## src/rtl/intersection_phase_scheduler.sv

```systemverilog
// Tick-timed phase scheduler for a two-way intersection with a pedestrian all-walk phase.
// Round-robin service of NS, EW and pedestrian requests with min/max green, yellow, all-red and walk timing.
module intersection_phase_scheduler #(
   parameter int CLK_PER_TICK = 1,
   parameter int MIN_GREEN    = 5,
   parameter int MAX_GREEN    = 15,
   parameter int YELLOW       = 3,
   parameter int ALL_RED      = 1,
   parameter int WALK         = 8
) (
   input  logic       clk,
   input  logic       rst,
   input  logic       NS_sensor,
   input  logic       EW_sensor,
   input  logic       ped_req,
   output logic [2:0] NS_light,
   output logic [2:0] EW_light,
   output logic       walk,
   output logic [2:0] phase
);

   localparam int DMAX_A = (MIN_GREEN > MAX_GREEN) ? MIN_GREEN : MAX_GREEN;
   localparam int DMAX_B = (YELLOW > ALL_RED) ? YELLOW : ALL_RED;
   localparam int DMAX_C = (DMAX_A > DMAX_B) ? DMAX_A : DMAX_B;
   localparam int DMAX   = (DMAX_C > WALK) ? DMAX_C : WALK;
   localparam int TW     = $clog2(DMAX) + 1;
   localparam int PW     = (CLK_PER_TICK > 1) ? $clog2(CLK_PER_TICK) : 1;

   localparam logic [TW:0]   MIN_C    = (TW+1)'(MIN_GREEN);
   localparam logic [TW:0]   MAX_C    = (TW+1)'(MAX_GREEN);
   localparam logic [TW:0]   YEL_C    = (TW+1)'(YELLOW);
   localparam logic [TW:0]   AR_C     = (TW+1)'(ALL_RED);
   localparam logic [TW:0]   WALK_C   = (TW+1)'(WALK);
   localparam logic [TW-1:0] TSAT_C   = TW'(MAX_GREEN);
   localparam logic [PW-1:0] PRE_TC_C = PW'(CLK_PER_TICK - 1);

   localparam logic [1:0] SRV_NS  = 2'd0;
   localparam logic [1:0] SRV_EW  = 2'd1;
   localparam logic [1:0] SRV_PED = 2'd2;

   localparam logic [2:0] LAMP_R = 3'b100;
   localparam logic [2:0] LAMP_Y = 3'b010;
   localparam logic [2:0] LAMP_G = 3'b001;

   typedef enum logic [2:0] {
      S_ALLRED = 3'd0,
      S_NS_G   = 3'd1,
      S_NS_Y   = 3'd2,
      S_EW_G   = 3'd3,
      S_EW_Y   = 3'd4,
      S_WALK   = 3'd5
   } state_t;

   state_t        state_reg, state_next, rr_next;
   logic [TW-1:0] timer_reg;
   logic [PW-1:0] presc_reg;
   logic          ns_p_reg, ew_p_reg, ped_p_reg;
   logic [1:0]    last_reg;
   logic          tick;
   logic          entering;
   logic [TW:0]   elapsed;
   logic [2:0]    ns_lamp_next, ew_lamp_next;
   logic          walk_next;

   assign tick     = (presc_reg == PRE_TC_C);
   // Elapsed ticks in this state, counting the tick happening at this edge.
   assign elapsed  = {1'b0, timer_reg} + (TW+1)'(tick);
   assign entering = (state_next != state_reg);

   // First pending phase after the one served last; NS is the resting fallback.
   always_comb begin
      rr_next = S_NS_G;
      case (last_reg)
         SRV_NS: begin
            if (ew_p_reg)       rr_next = S_EW_G;
            else if (ped_p_reg) rr_next = S_WALK;
            else                rr_next = S_NS_G;
         end
         SRV_EW: begin
            if (ped_p_reg)      rr_next = S_WALK;
            else if (ns_p_reg)  rr_next = S_NS_G;
            else if (ew_p_reg)  rr_next = S_EW_G;
            else                rr_next = S_NS_G;
         end
         default: begin
            if (ns_p_reg)       rr_next = S_NS_G;
            else if (ew_p_reg)  rr_next = S_EW_G;
            else if (ped_p_reg) rr_next = S_WALK;
            else                rr_next = S_NS_G;
         end
      endcase
   end

   always_comb begin
      state_next = state_reg;
      case (state_reg)
         S_ALLRED: if (tick && elapsed >= AR_C) state_next = rr_next;
         S_NS_G: begin
            if (tick && (ew_p_reg || ped_p_reg) && elapsed >= MIN_C &&
                (!NS_sensor || elapsed >= MAX_C))
               state_next = S_NS_Y;
         end
         S_NS_Y:   if (tick && elapsed >= YEL_C) state_next = S_ALLRED;
         S_EW_G: begin
            if (tick && (ns_p_reg || ped_p_reg) && elapsed >= MIN_C &&
                (!EW_sensor || elapsed >= MAX_C))
               state_next = S_EW_Y;
         end
         S_EW_Y:   if (tick && elapsed >= YEL_C) state_next = S_ALLRED;
         S_WALK:   if (tick && elapsed >= WALK_C) state_next = S_ALLRED;
         default:  state_next = S_ALLRED;
      endcase
   end

   always_comb begin
      ns_lamp_next = LAMP_R;
      ew_lamp_next = LAMP_R;
      walk_next    = 1'b0;
      case (state_next)
         S_NS_G:  ns_lamp_next = LAMP_G;
         S_NS_Y:  ns_lamp_next = LAMP_Y;
         S_EW_G:  ew_lamp_next = LAMP_G;
         S_EW_Y:  ew_lamp_next = LAMP_Y;
         S_WALK:  walk_next    = 1'b1;
         default: ;
      endcase
   end

   always_ff @(posedge clk) begin
      if (rst) begin
         state_reg <= S_ALLRED;
         timer_reg <= '0;
         presc_reg <= '0;
         ns_p_reg  <= 1'b0;
         ew_p_reg  <= 1'b0;
         ped_p_reg <= 1'b0;
         last_reg  <= SRV_PED;
         NS_light  <= LAMP_R;
         EW_light  <= LAMP_R;
         walk      <= 1'b0;
         phase     <= 3'd0;
      end else begin
         presc_reg <= tick ? '0 : presc_reg + 1'b1;
         state_reg <= state_next;

         if (entering)
            timer_reg <= '0;
         else if (tick && timer_reg < TSAT_C)
            timer_reg <= timer_reg + 1'b1;

         // Clear on entry to the serving state beats a same-cycle set.
         if (entering && state_next == S_NS_G)
            ns_p_reg <= 1'b0;
         else if (NS_sensor && state_reg != S_NS_G)
            ns_p_reg <= 1'b1;

         if (entering && state_next == S_EW_G)
            ew_p_reg <= 1'b0;
         else if (EW_sensor && state_reg != S_EW_G)
            ew_p_reg <= 1'b1;

         if (entering && state_next == S_WALK)
            ped_p_reg <= 1'b0;
         else if (ped_req && state_reg != S_WALK)
            ped_p_reg <= 1'b1;

         if (entering) begin
            case (state_next)
               S_NS_G:  last_reg <= SRV_NS;
               S_EW_G:  last_reg <= SRV_EW;
               S_WALK:  last_reg <= SRV_PED;
               default: ;
            endcase
         end

         NS_light <= ns_lamp_next;
         EW_light <= ew_lamp_next;
         walk     <= walk_next;
         phase    <= state_next;
      end
   end

endmodule

```

## config.mk

```make
export PLATFORM = ihp-sg13g2
export DESIGN_NAME = intersection_phase_scheduler
export DESIGN_NICKNAME = d
export VERILOG_FILES = /design/src/rtl/intersection_phase_scheduler.sv
export SDC_FILE = /design/constraint.sdc
export NUM_CORES = 1
export LEC_CHECK = 0
export ABC_CLOCK_PERIOD_IN_PS = 2300
export BUFFER_PORTS_ARGS = -buffer_cell sg13g2_buf_2
export CAP_MARGIN = 20
export CORE_AREA = 20 20 83 86
export CTS_CLUSTER_DIAMETER = 120
export DETAILED_ROUTE_END_ITERATION = 10
export DIE_AREA = 0 0 103 106
export PLACE_DENSITY = 0.73
export SYNTH_ARGS = -nofsm -noshare
export SYNTH_HDL_FRONTEND = slang
export SYNTH_SLANG_ARGS = --single-unit
```

## constraint.sdc

```tcl
create_clock -name clk -period 2.3 [get_ports clk]
set_clock_uncertainty 0.2 [all_clocks]
set_input_delay 0.115 -clock clk [delete_from_list [all_inputs] [get_ports clk]]
set_output_delay 0.115 -clock clk [all_outputs]
set_load 0.01 [all_outputs]
```

-- Word-level counts from Yosys, hierarchy flattened
Index checks and enable logic that the tools add are counted.
- magnitude comparators: 6
- muxes and demuxes: 17
- bitwise operators: 1
- reductions and logical operators: 32
- equal/unequal tests: 15
- add/sub/neg operators: 3
- operators with widths (operator ; number):
    two-way mux 3 bit ; 9
    case mux 3 bit (2 select lines) ; 3
    logical AND 1 bit ; 16
    case mux 3 bit (5 select lines) ; 1
    == test 3 x 2 -> 1 bit, second input constant ; 4
    == test 3 bit, second input constant ; 4
    >= comparator 6 x 4 -> 1 bit, second input constant ; 2
    OR reduction 2 bit ; 6
    adder 5 x 1 -> 6 bit ; 1
    == test 3 x 1 -> 1 bit, second input constant ; 2
    >= comparator 6 x 1 -> 1 bit, second input constant ; 1
    >= comparator 6 x 2 -> 1 bit, second input constant ; 1
    >= comparator 6 x 3 -> 1 bit, second input constant ; 1
    case mux 2 bit (3 select lines) ; 1
    adder 5 x 1 -> 5 bit, second input constant ; 1
    less-than comparator 5 x 4 -> 1 bit, second input constant ; 1
    logical OR 1 bit ; 4
    two-way mux 2 bit ; 2
    zero test 3 bit ; 1
    != test 3 x 1 -> 1 bit, second input constant ; 1
    != test 3 x 2 -> 1 bit, second input constant ; 1
    != test 3 bit ; 1
    != test 3 bit, second input constant ; 1
    nonzero test 3 bit ; 1
    7 further kinds ; 8
- output and inout bits: 10
- flip-flop bits (word level): 21
- word-level logic and storage cells: 84
- bits of input ports: 5

-- Depth between registers and ports, before layout
Gate-level depths: netlist of the first run.
- depth after elaboration: 10
- mapped depth: 8
- mapped depth without buffers: 6

-- Least setup slack after synthesis of the first run
Ideal clock, no wire load.
- path type: register to register
- from: register state_reg[1]
- to: register timer_reg[0]
- data arrival time: 1006 ps
- clock period less this slack: 1332 ps
- slack: 968 ps
- library setup time: 125 ps
- data required time: 1975 ps
- cell stages (with the launch flop): 7
- path buffers: 1
- cells stage by stage: dfrbpq_1 nor4_2 and4_1 nor4_1 or3_1 buf_4 nor3_2
- longest elaborated chain between the ends: 5
- elaborated cells between the ends (all ways): 15
- those cells by class: eq/ne (6); mux (6); reduce/logical (3)
- ends and longest elaborated chain (what ; RTL line ; source):
    start: declaration ; 54 ; state_t state_reg, state_next, rr_next;
    start signal: assignment ; 144 ; state_reg <= state_next;
    == test 3 bit / == test 3 x 2 -> 1 bit (equally long branches) ; 96 ; case (state_reg)
    OR reduction 2 bit (no source line) ; -- ;
    case mux 3 bit (5 select lines) ; 96 ;
    != test 3 bit (*) ; 68 ; assign entering = (state_next != state_reg);
    OR reduction 2 bit (no source line) (*) ; -- ;
    end signal: assignment ; 149 ; timer_reg <= timer_reg + 1'b1;
    end: declaration ; 55 ; logic [TW-1:0] timer_reg;
Mark *: on every way between the ends. The rest lies on a longest branch, timed or not.
A chain may end at the register's enable or synchronous reset.

-- Worst setup path in the final report of the first run
Same ends and word-level chain as after synthesis.

==> summary.txt, run 1 <==
Run status
  – Status: completed

Clocking
  – Post-CTS setup buffers: 0
  – TritonCTS clock tree: built
  – CTS sink cnt: 21
  – Clock Tree Buf Depth: 2
  – H-tree Lvls: 2
  – CTS buffer count: 5
  – CTS root buf: buf_2
  – Clk Latency, worst-skew pair: 200 ps
  – Clk pin slew, worst setup/hold paths: 60 ps

Die
  – Die X: 103 µm
  – Die H: roughly 110 µm
  – # IOs: 15
  – Initial Utilization: a little over half
  – Core ar.: between 3000 and 4000 µm²
  – Die Footprint: 10900 µm²
  – N_taps: 0
  – Num rows: 16

Timing
  – Max-fanout violation count: 0
  – Worst slew pin tran: between 200 and 300 ps
  – Max Freq: 643 MHz
  – Final Hold Viols: 0
  – Final min period: 1560 ps
  – Final setup viols: 0
  – Slew Viols, Final: 0
  – Setup TNS: 0 ps
  – Period Utilization, post-route: a little under 70%
  – RSZ-0062 raised after global routing: no
  – Hold slack: 126 ps
  – Max-slew headroom: 89.3%

Pwr
  – Pleak: 95.4 nW
  – Final Total Pwr: 0.000788 W
  – VDD IR-drop max: roughly 4.6 mV
  – Pwr Density: about 330 nW/µm²

Global route
  – GR peak layer: Metal2
  – Initial antenna violation count: 0
  – Grt Metal2 use: 12.0%
  – Total gr overflow: 0
  – Largest net degree at the start of global routing: 9
  – Metal3 Resource Use GR: 6.55%
  – Vias in the first global route: 919
  – First-pass GRT wire length: roughly 5200 µm
  – GRT Metal4 Usage: 0.138%
  – Gr usage total: between 4 and 5%

Yosys
  – Syn Area/Cell: 16.0 µm²
  – Distinct cells, synth: 32
  – Seq/Total Area, Yosys: 51.9%
  – Netlist area before placement: ~2000 µm²
  – Yosys synthesis warning count: 1
  – Synth area leaders: dfrbpq_1, nor2_1, a21oi_1, nand3_1, nor2b_1
  – Cell taking the most area after synthesis: dfrbpq_1
  – Cells after synthesis: 124
  – Yosys reg bits: 21
  – Yosys top cell area share: 51.9%

Routing
  – Iter 0 DRT Violations: 102
  – Remaining DRCs: 0
  – Per-cell routed wire length: about 19 µm
  – Drt first pass iters: 4
  – Antenna-violating nets left: 0
  – Via count: 914
  – Detailed Route WL: 3230 µm
  – Via-per-instance ratio: about 5.4

Setup path
  – Worst setup SP type: flop
  – Worst-path cell chain: buf_1 -> nor4_2 -> and4_1 -> nor4_1 -> or3_1 -> nor3_2
  – Worst path max stage delay: around 250 ps
  – Critical path peak fanout: 7
  – Data arrival, critical path: 1430 ps
  – Crit. End Element: flop
  – Reg2Reg Depth: 6
  – WS Path Type: flop to flop
  – CP Data Required Time: 2170 ps
  – Critical path's slowest cell: and4_1

Min path
  – Hold crit path type: flop to flop
  – Hold-critical path depth: 2

Place
  – Routability Congestion: 0.499
  – Hpwl dp: 2500 µm
  – DP Cell Count: 158
  – Number of I/O port buffers: 14
  – Dpl cell area: ~2200 µm²

Finish
  – Area delta synth->final: 19.0%
  – Max reg flops: 5
  – Share of layout cells above drive strength 1: 12.9%
  – Nets: 174
  – Antenna cells: 0
  – Final Non-Filler Cells: 170
  – Final instance area: ~2400 µm²

Run
  – Max-cap violations: 0
cells in the mapped netlist:
| library cell | count |
|---|---|
| inv_1 | 9 |
| nor3_2 | 1 |
| tiehi | 1 |
| or4_1 | 1 |
| buf_4 | 1 |
| a21o_1 | 1 |
| xor2_1 | 1 |
| a22oi_1 | 3 |
| or3_1 | 1 |
| buf_1 | 1 |
| o21ai_1 | 5 |
| tielo | 1 |
| nor4_2 | 1 |
| and3_1 | 2 |
| nor2_1 | 18 |
| and4_1 | 1 |
| nand3b_1 | 2 |
| nor2b_1 | 7 |
| nor3_1 | 5 |
| a221oi_1 | 1 |
| a21oi_1 | 10 |
| nor4_1 | 3 |
| or2_2 | 1 |
| dfrbpq_1 | 21 |
| nand3_1 | 10 |
| nand2_1 | 8 |
| nand4_1 | 1 |
| buf_8 | 1 |
| xnor2_1 | 1 |
| and2_1 | 2 |
| or2_1 | 2 |
| nand2b_1 | 1 |
per-layer routing:
| layer | vias to the layer above | wire length (µm) |
|---|---|---|
| Metal1 | 508 | - |
| Metal2 | 386 | 1760 |
| Metal3 | 20 | 1350 |
| Metal4 | 0 | 122 |
| Metal5 | - | 0 |
report_power, final:
| group | internal (W) | total [W] | switching, W |
|---|---|---|---|
| logic | 0.0000496 | 0.000114 | 0.0000640 |
| registers | 0.000529 | 0.000547 | 0.0000180 |
| clock network | 0.0000474 | 0.000128 | 0.0000803 |
per-stage QoR:
| step | worst slack (ps) | util (%) |
|---|---|---|
| 6_report | 744 | 62.5 |
| 5_1_grt | 658 | 62.5 |
| 4_1_cts | 748 | 62.5 |
| 3_5_place_dp | 796 | 59.1 |
| 3_3_place_gp | 852 | 59.1 |
| 2_1_floorplan | 968 | - |
area by class of cell:
class / instances / area (µm²)
clock buffers: 5 / 45.4
fillers: 212 / 1420
multi-input cells: 89 / 844
repair buffers: 21 / 214
inverters: 9 / 49.0
tie cells: 22 / 160
clock inverters: 3 / 16.3
flip-flops and latches: 21 / 1030
cells by family after synthesis:
group	after synthesis	share of synthesized area (%)
AOI/OAI and AO/OA	20	9.88
and+or+nand+nor	67	31.2
xor gates and xnor gates	2	1.47
other	2	0.733
buffers and inverters	12	4.76
DFF	21	51.9
cells in the final DEF (no fill, tap or decap):
| master | n |
|---|---|
| dlygate4sd3_1 | 4 |
| nor2b_1 | 7 |
| a221oi_1 | 1 |
| and4_1 | 1 |
| or2_2 | 1 |
| tielo | 1 |
| nand2b_1 | 1 |
| xnor2_1 | 1 |
| buf_1 | 3 |
| a21oi_1 | 10 |
| or2_1 | 2 |
| a22oi_1 | 3 |
| xor2_1 | 1 |
| or3_1 | 1 |
| o21ai_1 | 5 |
| nand2_1 | 8 |
| nor3_2 | 1 |
| nor3_1 | 5 |
| dfrbpq_1 | 21 |
| or4_1 | 1 |
| nor4_1 | 3 |
| nor2_1 | 18 |
| nand4_1 | 1 |
| buf_2 | 19 |
| and3_1 | 2 |
| nand3_1 | 10 |
| nor4_2 | 1 |
| nand3b_1 | 2 |
| inv_1 | 12 |
| a21o_1 | 1 |
| and2_1 | 2 |
| tiehi | 21 |
critical path, delay by kind of cell, from the launching register on:
family | cells | cell delay, ps
simple gates | 5 | 910
flops | 1 | 200
buf+inv | 1 | 130
path summary, 6_finish.rpt:
check | start | end | slack [ps]
hold / removal | last_reg[0]$_SDFFE_PP0P_ | last_reg[0]$_SDFFE_PP0P_ | 130
setup / recovery | state_reg[1]$_SDFF_PP0_ | timer_reg[0]$_SDFFE_PP0P_ | 740
setup reg to reg | state_reg[1]$_SDFF_PP0_ | timer_reg[0]$_SDFFE_PP0P_ | 740
hold reg to reg | last_reg[0]$_SDFFE_PP0P_ | last_reg[0]$_SDFFE_PP0P_ | 130
repair_timing:
item | in CTS | in global routing
resized for setup | 0 | 0
endpoints found under the hold margin | 5 | 0
endpoints found under the setup margin | 0 | 0
hold buffers | 4 | 0
No activity file was read; power rests on OpenSTA's default activity.
==> inputs of run 2 (changes only) <==
- ABC_AREA: unset -> 1
- ABC_CLOCK_PERIOD_IN_PS: 2300 -> 1460
- PLACE_DENSITY: 0.73 -> 0.75
- clock period: 2.3 -> 1.46 ns (I/O delays scaled with it)
==> run 2 against run 1 <==
  * Synthesized area up 2.9%
  * Worst hold slack worse by 9.5 ps
  * Power up 66%
  * Critical endpoint is now timer_reg[1]$_SDFFE_PP0P_
  * Sequential share of layout area down 2.8 points
  * Wire length up 7.8%
  * Critical path type unchanged
  * First-iteration DRC count down 17%
  * Design area up 8.3%
  * Core utilization up 5.2 points
  * Non-clock buffer count up 9
  * Combinational power up 100%
  * Final cell count up 13%
==> summary.txt, run 2 <==
Yosys
  – Simple-gate share of the synthesized area: 34.8% (+3.6 points)
  – Yosys reg bits: 21 (unchanged)
  – Yosys top cell area share: 50.4% (-1.5 points)
  – Netlist area before placement: 2040 µm² (+2.9%)
  – Synth Flop Type: dfrbpq_1
  – Seq/Total Area, Yosys: 50.4% (-1.5 points)
  – Distinct cells, synth: 24 (-25%)
  – Most frequent cell after synthesis: dfrbpq_1
  – Largest family of logic cells by synthesized area: simple AND/OR/NAND/NOR gates
  – Compound-Gate Fraction of Synth Area: 8.18% (-1.7 points)
  – Yosys synthesis warning count: 1 (unchanged)
  – Mux cell area share after synthesis: 0% (unchanged)
  – Syn Area/Cell: 15.1 µm² (-5.5%)
  – Synth area leaders: dfrbpq_1, nor2_1, nand2_1, inv_1, nand2_2
  – Cells after synthesis: 135 (+8.9%)
  – Top post-synthesis cells by count: dfrbpq_1, inv_1, nor2_1
  – Cell taking the most area after synthesis: dfrbpq_1
  – Xor/xnor share of the synthesized area: 0.712% (-0.75 points)

Setup path
  – Reg2Reg Depth: 10 (+4)
  – Critical Path Source: timer_reg[4]$_SDFFE_PP0P_
  – Critical path peak fanout: 6 (-1)
  – Worst setup SP type: flop
  – Critical R2R Launch: timer_reg[4]$_SDFFE_PP0P_
  – WS Path Type: flop to flop
  – Crit. End Element: flop
  – CP Data Required Time: 1350 ps (-820 ps)
  – Data arrival, critical path: 1280 ps (-150 ps)

Place
  – Routability Congestion: 0.472 (-5.5%)
  – Hpwl dp: 2560 µm (+2.3%)
  – Number of I/O port buffers: 14 (unchanged)
  – DP Cell Count: 170 (+7.6%)

Global route
  – Vias in the first global route: 885 (-3.7%)
  – Grt Metal2 use: 11.8% (-0.18 points)
  – GRT Metal4 Usage: 0% (-0.14 points)
  – Gr usage total: 4.46% (unchanged)
  – Total gr overflow: 0 (unchanged)
  – GR peak layer: Metal2
  – Initial antenna violation count: 0 (unchanged)
  – Metal3 Resource Use GR: 6.78% (+0.23 points)
  – Largest net degree at the start of global routing: 8 (-1)
  – First-pass GRT wire length: 5070 µm (-3.0%)

Finish
  – Area delta synth->final: 25.2%
  – Most common cell after layout, fill and taps aside: tiehi
  – Nets: 196 (+13%)
  – Final Non-Filler Cells: 192 (+13%)
  – Share of layout cells above drive strength 1: 30.7% (+18 points)
  – Antenna cells: 0 (unchanged)
  – Max reg flops: 5 (unchanged)
  – Commonest cells after routing, fill and taps aside: tiehi, inv_1, buf_2

Timing
  – Worst slew pin tran: 184 ps (-83.5 ps)
  – Hold slack: 116 ps (-9.48 ps)
  – Max-fanout violation count: 0 (unchanged)
  – Final Hold Viols: 0 (unchanged)
  – Slew Viols, Final: 0 (unchanged)
  – Period Utilization, post-route: 95.4% (+28 points)
  – Final min period: 1390 ps (-163 ps)
  – RSZ-0062 raised after global routing: yes
  – Final setup viols: 0 (unchanged)
  – Max Freq: 718 MHz (+12%)
  – Max-slew headroom: 92.7% (+3.3 points)
  – Setup TNS: 0 ps (unchanged)

Die
  – Die X: 103 µm (unchanged)
  – Die Footprint: 10900 µm² (unchanged)
  – Core ar.: 3770 µm² (unchanged)
  – Initial Utilization: 54.0% (+1.5 points)
  – # IOs: 15 (unchanged)
  – Die H: 106 µm (unchanged)
  – Num rows: 16 (unchanged)
  – N_taps: 0 (unchanged)

Clocking
  – CTS sink cnt: 21 (unchanged)
  – Clock Tree Buf Depth: 2 (unchanged)
  – Clk Latency, worst-skew pair: 210 ps (about the same)
  – CTS root buf: buf_2
  – TritonCTS clock tree: built
  – H-tree Lvls: 2 (unchanged)
  – Clk pin slew, worst setup/hold paths: 70 ps (about the same)
  – CTS buffer count: 5 (unchanged)

Run status
  – Status: completed

Pwr
  – Pleak: 90.2 nW (-5.4%)
  – VDD IR-drop max: 3.03 mV (-34%)
  – Pwr Density: 512 nW/µm² (+53%)
  – Final Total Pwr: 0.00131 W (+66%)

Routing
  – Drt first pass iters: 4 (unchanged)
  – Via-per-instance ratio: 5.06 (-5.9%)
  – Iter 0 DRT Violations: 85 (-17%)
  – Per-cell routed wire length: 18.1 µm (-4.6%)
  – Antenna-violating nets left: 0 (unchanged)
  – Remaining DRCs: 0 (unchanged)
  – Via count: 971 (+6.2%)
  – Detailed Route WL: 3480 µm (+7.8%)

Run
  – Max-cap violations: 0 (unchanged)

Min path
  – Hold crit path type: flop to flop
  – Hold-critical path depth: 2 (unchanged)
  – Min-Delay Startpoint: timer_reg[3]$_SDFFE_PP0P_
## run 2: cell count changes after synthesis, moves of 3 or more
cell	previous run	this run
a21oi_2	0	3
inv_1	9	18
nand2_1	8	14
nand2_2	0	9
nor2_2	0	9
nor2b_1	7	3
nor3_2	1	4
nor4_1	3	0
o21ai_1	5	1
## run 2: final cells by class
type	instances	area [µm²]
Clock buffer	5	45.4
Multi-Input combinational cell	93	909
Timing Repair Buffer	30	279
Fill cell	185	1220
Sequential cell	21	1040
Tie cell	22	160
Inverter	18	99.8
Clock inverter	3	16.3
## run 2: worst max-delay path, stage by stage, from the launching register on
cell and delay [ps]:
dfrbpq_1 210, nor2_2 80, nand2_2 60, o21ai_1 160, buf_1 120, a21oi_2 60, nand2_2 60, nor3_2 40
nor2_2 70, nand2_2 130, nor3_2 80
## run 2: cells by family after synthesis
family / Yosys count
and+or+nand+nor: 76
xor gates and xnor gates: 1
buffers and inverters: 19
other: 2
AOI/OAI and AO/OA: 16
DFF: 21
## run 2: layer usage
metal | share of wire (%) | wire length (µm)
Metal4 | 2.7 | 94
Metal5 | 0 | 0
Metal3 | 40 | 1410
Metal2 | 57 | 1980
## run 2: where the power goes
group          internal, W  total, W  switching [W]
Combinational    0.0000910  0.000230       0.000139
Sequential        0.000850  0.000879      0.0000294
Clock            0.0000745  0.000199       0.000125
Total              0.00102   0.00131       0.000293
## run 2: what timing repair did
action	in CTS	in global routing
hold buffers	4	0
setup endpoints to repair	0	7
gates resized for setup	0	13
hold endpoints to repair	10	0
setup buffers	0	10
## run 2: path summary, 6_finish.rpt
check,slack [ps],endpoint
max,70,timer_reg[1]$_SDFFE_PP0P_
min,120,timer_reg[3]$_SDFFE_PP0P_
max reg2reg,70,timer_reg[1]$_SDFFE_PP0P_
min reg2reg,120,timer_reg[3]$_SDFFE_PP0P_
## run 2: stage by stage
stage	instance area, µm²	utilization, %	worst slack [ps]
2_1_floorplan	2180	-	183
3_3_place_gp	2320	61.4	87.4
3_5_place_dp	2320	61.4	65.2
4_1_cts	2450	64.8	66.0
5_1_grt	2550	67.6	-47.5
6_report	2550	67.6	67.1
